$ cat config.mk
export PLATFORM = asap7
export DESIGN_NAME = ahb_sram_slave
export DESIGN_NICKNAME = d
export VERILOG_FILES = /design/src/rtl/ahb_sram_slave.sv
export SDC_FILE = /design/constraint.sdc
export NUM_CORES = 1
export LEC_CHECK = 0
export ABC_AREA = 1
export CAP_MARGIN = 40
export CORE_AREA = 0.5 0.5 11.5 11.7
export CORNER = WC
export DETAILED_ROUTE_END_ITERATION = 8
export DIE_AREA = 0 0 12 12.2
export DONT_BUFFER_PORTS = 1
export PLACE_DENSITY = 0.74
export SLEW_MARGIN = 20
export SYNTH_ARGS = -nofsm -noshare
export SYNTH_HDL_FRONTEND = slang
export SYNTH_SLANG_ARGS = --single-unit
$ cat constraint.sdc
# times in ps, capacitances in fF
create_clock -name HCLK -period 1040 [get_ports HCLK]
set_input_delay 52 -clock HCLK [delete_from_list [all_inputs] [get_ports HCLK]]
set_output_delay 52 -clock HCLK [all_outputs]
set_load 1 [all_outputs]
$ cat src/rtl/ahb_sram_slave.sv
// AHB-Lite slave for a 1-cycle synchronous SRAM: zero-wait reads, writes parked in a one-entry buffer.
// Never stalls legal transfers; illegal size/alignment gets a two-cycle ERROR response.
module ahb_sram_slave #(
    parameter int ADDR_WIDTH = 16
) (
    input  logic                  HCLK,
    input  logic                  HRESET,
    input  logic                  HSEL,
    input  logic [31:0]           HADDR,
    input  logic [1:0]            HTRANS,
    input  logic                  HWRITE,
    input  logic [2:0]            HSIZE,
    input  logic [2:0]            HBURST,
    input  logic [3:0]            HPROT,
    input  logic [3:0]            HMASTER,
    input  logic [31:0]           HWDATA,
    input  logic                  HMASTLOCK,
    input  logic                  HREADYMUX,
    output logic [31:0]           HRDATA,
    output logic                  HREADYOUT,
    output logic [1:0]            HRESP,
    output logic                  SRAM_CS,
    output logic [3:0]            SRAM_WE,
    output logic [ADDR_WIDTH-3:0] SRAM_ADDR,
    output logic [31:0]           SRAM_WDATA,
    input  logic [31:0]           SRAM_RDATA
);

    localparam int WA = ADDR_WIDTH - 2;

    typedef enum logic [1:0] {
        ST_OK   = 2'd0,
        ST_ERR1 = 2'd1,
        ST_ERR2 = 2'd2
    } state_t;

    state_t          r_state;
    state_t          w_state_nxt;

    logic            r_wr_pend;
    logic [WA-1:0]   r_wr_addr;
    logic [3:0]      r_wr_be;
    logic            r_rd_pend;
    logic [WA-1:0]   r_rd_addr;
    logic            r_buf_vld;
    logic [WA-1:0]   r_buf_addr;
    logic [3:0]      r_buf_be;
    logic [31:0]     r_buf_data;

    logic            w_valid;
    logic            w_illegal;
    logic            w_bad;
    logic            w_rd;
    logic            w_wr;
    logic [3:0]      w_be;
    logic            w_load;
    logic            w_drain;
    logic            w_hit;
    logic [WA-1:0]   w_haddr_word;

    wire w_unused = ^{HBURST, HPROT, HMASTER, HMASTLOCK, HADDR[31:ADDR_WIDTH]};

    assign w_haddr_word = HADDR[ADDR_WIDTH-1:2];

    // Reset gates acceptance so nothing reaches the SRAM while HRESET is held.
    assign w_valid   = HSEL & HREADYMUX & HTRANS[1] & ~HRESET;
    assign w_illegal = (HSIZE > 3'd2)
                     | ((HSIZE == 3'd1) & HADDR[0])
                     | ((HSIZE == 3'd2) & (HADDR[1:0] != 2'b00));
    assign w_bad     = w_valid & w_illegal;
    assign w_rd      = w_valid & ~w_illegal & ~HWRITE;
    assign w_wr      = w_valid & ~w_illegal & HWRITE;

    always_comb begin
        w_be = 4'b1111;
        case (HSIZE[1:0])
            2'd0:    w_be = 4'b0001 << HADDR[1:0];
            2'd1:    w_be = HADDR[1] ? 4'b1100 : 4'b0011;
            default: w_be = 4'b1111;
        endcase
    end

    assign w_load  = r_wr_pend & HREADYMUX & ~HRESET;
    assign w_drain = r_buf_vld & ~w_rd & ~HRESET;
    assign w_hit   = r_buf_vld & (r_buf_addr == r_rd_addr);

    always_comb begin
        w_state_nxt = r_state;
        HREADYOUT   = 1'b1;
        HRESP       = 2'b00;
        case (r_state)
            ST_OK: begin
                if (w_bad) w_state_nxt = ST_ERR1;
            end
            ST_ERR1: begin
                HREADYOUT   = 1'b0;
                HRESP       = 2'b01;
                w_state_nxt = ST_ERR2;
            end
            ST_ERR2: begin
                HRESP       = 2'b01;
                w_state_nxt = w_bad ? ST_ERR1 : ST_OK;
            end
            default: w_state_nxt = ST_OK;
        endcase
    end

    always_ff @(posedge HCLK) begin
        if (HRESET) begin
            r_state   <= ST_OK;
            r_wr_pend <= 1'b0;
            r_rd_pend <= 1'b0;
            r_buf_vld <= 1'b0;
        end else begin
            r_state <= w_state_nxt;
            if (HREADYMUX) begin
                r_wr_pend <= w_wr;
                r_rd_pend <= w_rd;
            end
            // A load in the same cycle as a drain wins: the drain already used the old contents.
            if (w_load)
                r_buf_vld <= 1'b1;
            else if (w_drain)
                r_buf_vld <= 1'b0;
        end
    end

    always_ff @(posedge HCLK) begin
        if (w_wr) begin
            r_wr_addr <= w_haddr_word;
            r_wr_be   <= w_be;
        end
        if (w_rd)
            r_rd_addr <= w_haddr_word;
        if (w_load) begin
            r_buf_addr <= r_wr_addr;
            r_buf_be   <= r_wr_be;
            r_buf_data <= HWDATA;
        end
    end

    always_comb begin
        SRAM_CS    = 1'b0;
        SRAM_WE    = 4'b0000;
        SRAM_ADDR  = r_buf_addr;
        SRAM_WDATA = r_buf_data;
        if (w_rd) begin
            SRAM_CS   = 1'b1;
            SRAM_ADDR = w_haddr_word;
        end else if (w_drain) begin
            SRAM_CS = 1'b1;
            SRAM_WE = r_buf_be;
        end
    end

    // Bytes still sitting in the write buffer are newer than the SRAM copy.
    always_comb begin
        HRDATA = 32'h0;
        if (r_rd_pend) begin
            for (int i = 0; i < 4; i++)
                HRDATA[8*i +: 8] = (w_hit & r_buf_be[i]) ? r_buf_data[8*i +: 8]
                                                         : SRAM_RDATA[8*i +: 8];
        end
    end

endmodule

==> results of run 1 <==
[area by class of cell]
cell class	count	area, sq um	area share [%]
multi-input combinational	354	39.5	47.9
sequential	87	25.4	30.8
timing repair buffer	128	10.1	12.2
inverter	62	2.83	3.43
tap	82	2.39	2.90
clock buffer	14	2.04	2.48
clock inverter	2	0.175	0.212
tie	1	0.0437	0.0531
[critical path: cells and delay by family (launching register included)]
family / cells / cell delay [ps]
and+or+nand+nor: 5 / 168
buffers and inverters: 1 / 134
DFF: 1 / 114
xor gates and xnor gates: 1 / 50
AOI/OAI and AO/OA: 1 / 28
[state kept, by name, summed over array words and instances (netlist names)]
signal / count
r_wr_addr: 14
r_rd_addr: 14
r_wr_pend: 1
r_state: 2
r_rd_pend: 1
r_buf_be: 4
r_buf_vld: 1
SRAM_WDATA: 32
r_buf_addr: 14
r_wr_be: 4
[cell families (layout without fill, tap and decap cells)]
logic type / after synthesis / after routing
other: 1 / 1
DFF: 87 / 87
and+or+nand+nor: 160 / 160
xor gates and xnor gates: 24 / 24
buffers and inverters: 96 / 206
AOI/OAI and AO/OA: 170 / 170
[synthesized netlist by cell type (2+ instances only)]
| master | number | area [sq um] |
|---|---|---|
| NOR2x1 | 60 | 5.25 |
| NAND3x1 | 32 | 5.13 |
| OA21x2 | 7 | 0.714 |
| DFFHQNx1 | 87 | 25.4 |
| NOR2x2 | 2 | 0.292 |
| INVx2 | 6 | 0.350 |
| XNOR2x1 | 6 | 1.05 |
| XOR2x2 | 14 | 2.25 |
| NAND2x1 | 41 | 3.59 |
| AND3x1 | 7 | 0.612 |
| INVx1 | 55 | 2.41 |
| BUFx6f | 6 | 0.875 |
| NAND2x2 | 13 | 1.90 |
| AOI21x1 | 33 | 3.85 |
| OAI21x1 | 78 | 9.10 |
| AO21x1 | 51 | 4.46 |
| BUFx2 | 14 | 1.02 |
| BUFx3 | 8 | 0.700 |
| OR2x2 | 2 | 0.175 |
| XNOR2x2 | 4 | 0.642 |
| BUFx12f | 4 | 1.05 |
[metrics by stage]
stage,setup WS [ps],utilization [%],cells,power [mW],instance area [sq um]
after floorplan,641,-,538,0.141,71.6
after global placement,475,58.5,592,0.143,70.6
after detailed placement,470,58.7,594,0.144,70.9
after CTS,376,67.4,723,0.205,81.4
after global routing,350,68.2,730,0.211,82.4
final,381,68.2,730,0.205,82.4
[per-layer routing]
layer | wire, microns | share of wire, %
M7 | 0 | 0
M6 | 0 | 0
M5 | 85 | 6.9
M4 | 113 | 9.2
M3 | 593 | 48
M2 | 432 | 35
[final timing paths]
kind	end	slack, ps	cells after the start
worst min register to register	r_wr_addr[12]	75	1
worst max register to register	SRAM_WDATA[24]	648	6
worst max-delay path	HRDATA[30]	381	8
worst min-delay path	r_state[1]	7	3
[where the power goes]
group,internal (mW),leakage [nW],switching (mW)
logic,0.0235,605,0.0195
clock network,0.0307,41.3,0.0260
registers,0.0935,283,0.0106
total,0.148,929,0.0561
[repair_timing]
item	4_1_cts	5_1_grt
hold endpoints to repair	69	2
gates resized for setup	0	0
hold buffers	113	3
endpoints found under the setup margin	0	0
==> flow_summary.ini, run 1 <==
[grt]
grt_pass1_wl_mm = 2.03
use_m4_pct = 4.42
grt_use_m3_pct = 21.5
first_global_vias = 4670
use_m2_pct = 20.8
grt_use_total_pct = 10.5
grt_max_degree = 54
grt-busiest-layer = M3
gr-total-overflow = 0

[logic_synthesis]
synthesis.nets = 656
yosysWarnings = 1
synth-simple-area-share_pct = 24.2
synth-seq-cells = 87
syn-cell-area_sq_um = 71.6
netlist_instances = 538
synth_xor_area_share_pct = 5.50
synth_comb_area_leader = compound AO/OA/AOI/OAI gates
synth_cell_types = 29
async_flop_share_pct = 0
avgSynthCellArea_sq_um = 0.133
synth-adder-area-share_pct = 0
synth_compound_area_share_pct = 25.5
synth_ff_type = DFFHQNx1
ys_seq_area_share_pct = 35.4

[route]
first_pass_iters = 2
first_iter_violations = 74
routedWlPerCell_microns = 1.68
routed_via_density = 6.42
drc = 0
postRouteAntennaNets = 0
wirelength_mm = 1.22
vias = 4690

[worst_setup_path]
worstPathCellList = XNOR2x1 -> NAND2x1 -> NOR2x1 -> NAND2x2 -> NOR2x2 -> BUFx2 -> NAND3x1 -> AOI21x1
end_kind = output pin
cpMaxStageDelayCell = BUFx2
cp-start-kind = flop
critPathRequiredTime_ps = 988
r2r-start = r_wr_pend
crit_type = flop to output pin
critPathLaunch = r_buf_addr[0]
critPathMaxStageDelay_ps = 134
worstPathArrival_ps = 607
cp_max_fo = 20

[outcome]
status = finished, final reports clean

[power_and_ir_drop]
p_leak_nw = 929
power_density_nw_per_um2 = 2490
peakVddDrop_v = 0.00178

[floorplanning]
row_count = 41
core_sq_um = 121
die_w_microns = 12
start_util_pct = 59.3
dieHeight_microns = 12.2
dieArea_sq_um = 146
io-pin-count = 204

[clock_network]
htree_levels = 3
clock_sinks = 87
cts_buffers = 9
clock_latency_ps = 93
clockRootBuffer = BUFx4
clkSlewWorstSetupHoldPaths_ps = 40
cts_setup_buffers = 0
cts.path.max_buffers = 2
cts_tree = built

[job]
drv_cap = 0

[timing]
period_needed_ps = 659
setup_tns_ps = 0
skew_ps = 5.73
fmax_mhz = 1520
rsz0062_at_grt = false
holdWs_ps = 7.28
max-slew-margin-rel_pct = 27.0
min_period_over_period_pct = 63.4
setup_violations = 0
drv_slew = 0
hold_viol_final = 0
worst_pin_slew_ps = 234

[cells_and_area]
fill_cells = 614
antenna_cells = 0
final_common_cell = BUFx2
final_nets = 761
layout_common_cells = BUFx2 (121), DFFHQNx1 (86), OAI21x1 (78)
area_growth_pct = 15.1
drive_gt1_share_pct = 30.2

[placement]
dp_hpwl_microns = 891
gp_congestion = 0.542
portBuffers = 0

[worst_hold_path]
hp-start = HRESET
hold_path.class = input port to flop
(Power assumes the default switching activity.)
==> inputs of run 2 (changes only) <==
Clock period 1040 ps to 630 ps, I/O delays scaled along.
==> run 2 against run 1 <==
Net effect: sequential share of layout area is 1.3 points lower; critical path type unchanged; highest routed layer unchanged; utilization is 3.0 points higher; combinational power is 83% higher; final cell count is 7.9% higher.
==> flow_summary.ini, run 2 (same netlist as run 1, synthesis figures left out) <==
[worst_setup_path]
cp_max_fo = 14
critPathMaxStageDelay_ps = 113
crit_type = flop to output pin
r2r-start = r_wr_pend
cp_num_buf_inv = 2
path_delay_family = simple AND/OR/NAND/NOR gates
worstPathCellList = XOR2x2 -> NOR2x1 -> NAND2x1 -> NOR2x1 -> NAND2x2 -> BUFx6f -> BUFx10 -> OAI21x1 -> AOI21x1
r2r-end = SRAM_WDATA[17]
rr_worst_depth = 6
worst-r2r-setup-slack_ps = 252
cp.depth = 9
cpMaxStageDelayCell = DFFHQNx1
critPathMostFrequentCell = NOR2x1
endpoint = HRDATA[25]
critPathLaunch = r_buf_addr[0]
cp-start-kind = flop
worstPathArrival_ps = 549
end_kind = output pin
critPathRequiredTime_ps = 599

[cells_and_area]
multiInputGateArea_sq_um = 39.5
antenna_cells = 0
fill_cells = 589
layout_common_cells = BUFx2 (183), DFFHQNx1 (86), OAI21x1 (78)
area_growth_pct = 20.1
register_area_sq_um = 25.4
fin_util_pct = 71.2
drive_gt1_share_pct = 36.0
finalNonFillerCells = 788
final_common_cell = BUFx2
largest_reg_flops = 32
final_nets = 822

[floorplanning]
dieArea_sq_um = 146
row_count = 41
io-pin-count = 204
die_w_microns = 12
start_util_pct = 59.3
dieHeight_microns = 12.2
core_sq_um = 121

[clock_network]
ctsResizeCount = 0
cts.path.max_buffers = 2
clock_sinks = 87
clock_latency_ps = 91
clkSlewWorstSetupHoldPaths_ps = 36
clockRootBuffer = BUFx4
cts_tree = built
cts_buffers = 9
htree_levels = 3

[timing]
holdWs_ps = 4.32
fmax_mhz = 1720
worst_pin_slew_ps = 214
max-slew-margin-rel_pct = 33.1
setup_tns_ps = 0
fin_ws_ps = 49.8
min_period_over_period_pct = 92.1
rsz0062_at_grt = false
skew_ps = 5.18
setup_violations = 0
period_needed_ps = 580
drv_slew = 0
hold_viol_final = 0

[route]
routed_via_density = 6.45
first_pass_iters = 4
postRouteAntennaNets = 0
wirelength_mm = 1.37
vias = 5086
drc = 0
first_iter_violations = 71
routedWlPerCell_microns = 1.74

[power_and_ir_drop]
peakVddDrop_v = 0.00253
p_leak_nw = 975
power_density_nw_per_um2 = 3720

[grt]
grt_use_total_pct = 11.0
first_global_vias = 4771
grt_pass1_wl_mm = 2.11
gr-total-overflow = 0
grt_max_degree = 45

[placement]
portBuffers = 0
gp_congestion = 0.543
dp_hpwl_microns = 918
dp.cells = 598
preCtsSetupSlack_ps = 155

[worst_hold_path]
hold_path.class = input port to flop

[outcome]
status = finished, final reports clean

[job]
drv_cap = 0
## run 2: cell type report
cell class	instances	area share, %
clock inverter	1	0.0848
inverter	62	3.29
sequential	87	29.5
tap	82	2.78
tie	1	0.0509
timing repair buffer	189	16.9
clock buffer	12	1.48
multi-input combinational	354	45.9
## run 2: worst min path at each step
stage | cells past startpoint | from | endpoint
after floorplan | 1 | HRESET | r_state[1]
after global placement | 1 | HRESET | r_state[1]
after detailed placement | 1 | HRESET | r_state[1]
after CTS | 1 | HWDATA[15] | SRAM_WDATA[15]
after global routing | 2 | HWRITE | r_rd_addr[1]
final | 2 | HWRITE | r_rd_addr[1]
## run 2: timing repair
| item | CTS | global route |
|---|---|---|
| hold endpoints to repair | 69 | 46 |
| hold buffers | 123 | 54 |
| setup buffers | 0 | 0 |
| setup endpoints to repair | 0 | 0 |
## run 2: stage by stage
step | power, mW | area (sq um)
after floorplan | 0.233 | 71.6
after global placement | 0.236 | 70.9
after detailed placement | 0.238 | 71.7
after CTS | 0.316 | 82.1
after global routing | 0.331 | 86.0
final | 0.320 | 86.0
## run 2: report_power, final
group | switching (mW) | internal (mW)
clock network | 0.0393 | 0.0283
registers | 0.0176 | 0.155
logic | 0.0345 | 0.0446
total | 0.0914 | 0.227
## run 2: layer usage
| layer | vias up | wire length [microns] | global-route usage [%] |
|---|---|---|---|
| M3 | 280 | 692 | 22.0 |
| M2 | 2641 | 484 | 22.5 |
| M5 | 0 | 83 | 5.11 |
| M1 | 2052 | - | - |
| M6 | 0 | 0 | 0 |
| M4 | 113 | 112 | 4.34 |
| M7 | - | 0 | 0 |
## run 2: worst reg2reg max path, stage delays in order, from the launching register on
cell	delay (ps)
DFFHQNx1	90
INVx1	20
AND3x1	42
BUFx3	99
NOR2x1	54
AO21x1	41
BUFx2	31
==> inputs of run 3 (changes only) <==
Settings changed: ABC_AREA 1 to not set, CORE_AREA 0.5 0.5 11.5 11.7 to 0.5 0.5 10.8 11, DIE_AREA 0 0 12 12.2 to 0 0 11.3 11.5.
==> run 3 against run 2 <==
Net effect: utilization grew 3.8 points; critical path type unchanged; register-to-register slack worse by 100 ps; clock skew rose by 4.3 ps; largest cell class unchanged; setup slack lost 37 ps; routed wire length fell by 2.6%; global-route usage up 0.87 points; first-iteration DRC count is 32% lower; area after synthesis fell by 12%.
==> flow_summary.ini, run 3 <==
[worst_setup_path]
critPathRequiredTime_ps = 599
critPathMaxStageDelay_ps = 112
worstPathCellList = XOR2x2 -> OR4x1 -> OR4x1 -> BUFx4 -> OA211x2 -> AO21x2
cpMaxStageDelayCell = DFFHQNx1
crit_type = flop to output pin
cp-start-kind = flop
cp_max_fo = 36
critPathMostFrequentCell = OR4x1
worstPathArrival_ps = 586
end_kind = output pin

[clock_network]
clkSlewWorstSetupHoldPaths_ps = 63
htree_levels = 3
clock_latency_ps = 100
cts_buffers = 9
clock_sinks = 87
clockRootBuffer = BUFx2
cts_tree = built
cts.path.max_buffers = 2

[placement]
dpl_cell_area_sq_um = 63.4
gp_congestion = 0.548
dp_hpwl_microns = 874
preCtsSetupSlack_ps = 139
portBuffers = 0

[route]
first_iter_violations = 48
postRouteAntennaNets = 0
wl_m2_microns = 442
wl_m3_microns = 662
vias = 4978
routedWlPerCell_microns = 1.78
wirelength_mm = 1.34
routed.top_layer = M5
first_pass_iters = 4
drc = 0
wl_m4_microns = 158
routed_via_density = 6.64

[grt]
first_global_vias = 4542
grt_pass1_wl_mm = 1.99
grt_use_total_pct = 11.8
grt_max_degree = 42
gr-total-overflow = 0

[cells_and_area]
layout_common_cells = BUFx2 (205), DFFHQNx1 (86), AO21x1 (58)
final_common_cell = BUFx2
final_cell_area_sq_um = 78.9
area_growth_pct = 25.0
antenna_cells = 0
drive_gt1_share_pct = 51.6
final_nets = 787
largest_reg_flops = 32
fill_cells = 517

[logic_synthesis]
synth_common_cells = DFFHQNx1 (87), AO21x1 (58), AND2x2 (49), INVx1 (46), NOR2x1 (35)
synth.largest_area_cell = DFFHQNx1
synth_cell_types = 24
async_flop_share_pct = 0
yosysWarnings = 1
yosysMostFrequentCell = DFFHQNx1
syn-cell-area_sq_um = 63.2
synth_top_area_share_pct = 40.2
synthesis.nets = 611
synth-seq-cells = 87
yosys-top-cells-area = DFFHQNx1 (40%), AO21x1 (8.0%), AND2x2 (6.8%), OA211x2 (6.1%), OAI21x1 (5.2%)
synth_ff_type = DFFHQNx1
ys_seq_area_share_pct = 40.2
netlist_instances = 493
avgSynthCellArea_sq_um = 0.128

[timing]
worst_pin_slew_ps = 228
drv_slew = 0
fin_ws_ps = 12.4
skew_ps = 9.49
hold_viol_final = 0
fmax_mhz = 1620
min_period_over_period_pct = 98.0
max-slew-margin-rel_pct = 28.8
holdWs_ps = 11.5
setup_tns_ps = 0
setup_violations = 0
period_needed_ps = 618

[floorplanning]
dieHeight_microns = 11.5
die_w_microns = 11.3
core_sq_um = 105
row_count = 38
io-pin-count = 204
dieArea_sq_um = 130
start_util_pct = 60.0

[job]
drv_cap = 0

[power_and_ir_drop]
power.total_mw = 0.276
peakVddDrop_v = 0.00193
p_leak_nw = 1150
power_density_nw_per_um2 = 3500

[worst_hold_path]
hold_path.class = input port to flop

[outcome]
status = finished, final reports clean
## run 3: cell types whose count changed in the layout (fill, tap and decap cells not counted), sizes merged, moves of 16 or more
cell / before / now
AO21: 52 / 69
OA211: 0 / 33
NAND3: 32 / 1
INV: 63 / 47
AND2: 0 / 49
NAND2: 54 / 30
OAI21: 78 / 28
NOR2: 62 / 39
## run 3: timing repair
item / 4_1_cts / 5_1_grt
hold buffers: 114 / 68
setup endpoints to repair: 0 / 31
gates resized for setup: 0 / 1
setup buffers: 0 / 8
hold endpoints to repair: 72 / 31
## run 3: layout make-up
cell class | count | area [sq um] | area share, %
multi-input cells | 324 | 32.8 | 41.5
clock inverters | 1 | 0.0729 | 0.0924
well taps | 76 | 2.22 | 2.81
flip-flops and latches | 87 | 25.4 | 32.2
repair buffers | 200 | 14.8 | 18.8
inverters | 46 | 2.01 | 2.55
clock buffers | 15 | 1.59 | 2.01
tie cells | 1 | 0.0437 | 0.0554
## run 3: path summary, 6_finish.rpt
kind,from,to,slack (ps),depth (start not counted)
worst max-delay path,r_buf_addr[0],HRDATA[18],12,6
worst min-delay path,HADDR[5],r_wr_addr[3],12,4
worst max register to register,r_wr_pend,SRAM_WDATA[1],150,7
worst min register to register,r_wr_be[2],r_wr_be[2],76,1
## run 3: metrics by stage
step                std cells  util (%)
floorplan                 493         -
global placement          542      59.9
detailed placement        544      60.2
CTS                       674      69.7
global route              750      75.0
finish                    750      75.0
## run 3: cell families (layout without fill, tap and decap cells)
kind of cell           after synthesis  after routing  synth area share, %
buffers and inverters               81            262                 7.87
other                                1              1               0.0693
AND/OR/NAND/NOR                    140            140                 20.1
flip-flops                          87             87                 40.2
AO/OA/AOI/OAI                      169            169                 28.0
XOR/XNOR                            15             15                 3.81
## run 3: metal layers
metal,GRT usage (%),vias to the layer above
M1,-,1989
M2,24.1,2547
M3,24.6,330
M4,4.11,112
M5,5.16,0
M6,0,0
M7,0,-
## run 3: worst max-delay path: cells and delay by family (launching register included)
family	cells	cell delay [ps]
buffers and inverters	1	77
DFF	1	112
xor gates and xnor gates	1	53
AOI/OAI and AO/OA	2	117
and+or+nand+nor	2	114
## run 3: report_power, final
part / internal [mW] / switching (mW) / total, mW
Clock: 0.0333 / 0.0416 / 0.0750
Sequential: 0.147 / 0.00947 / 0.157
Combinational: 0.0281 / 0.0148 / 0.0438
Total: 0.209 / 0.0659 / 0.276
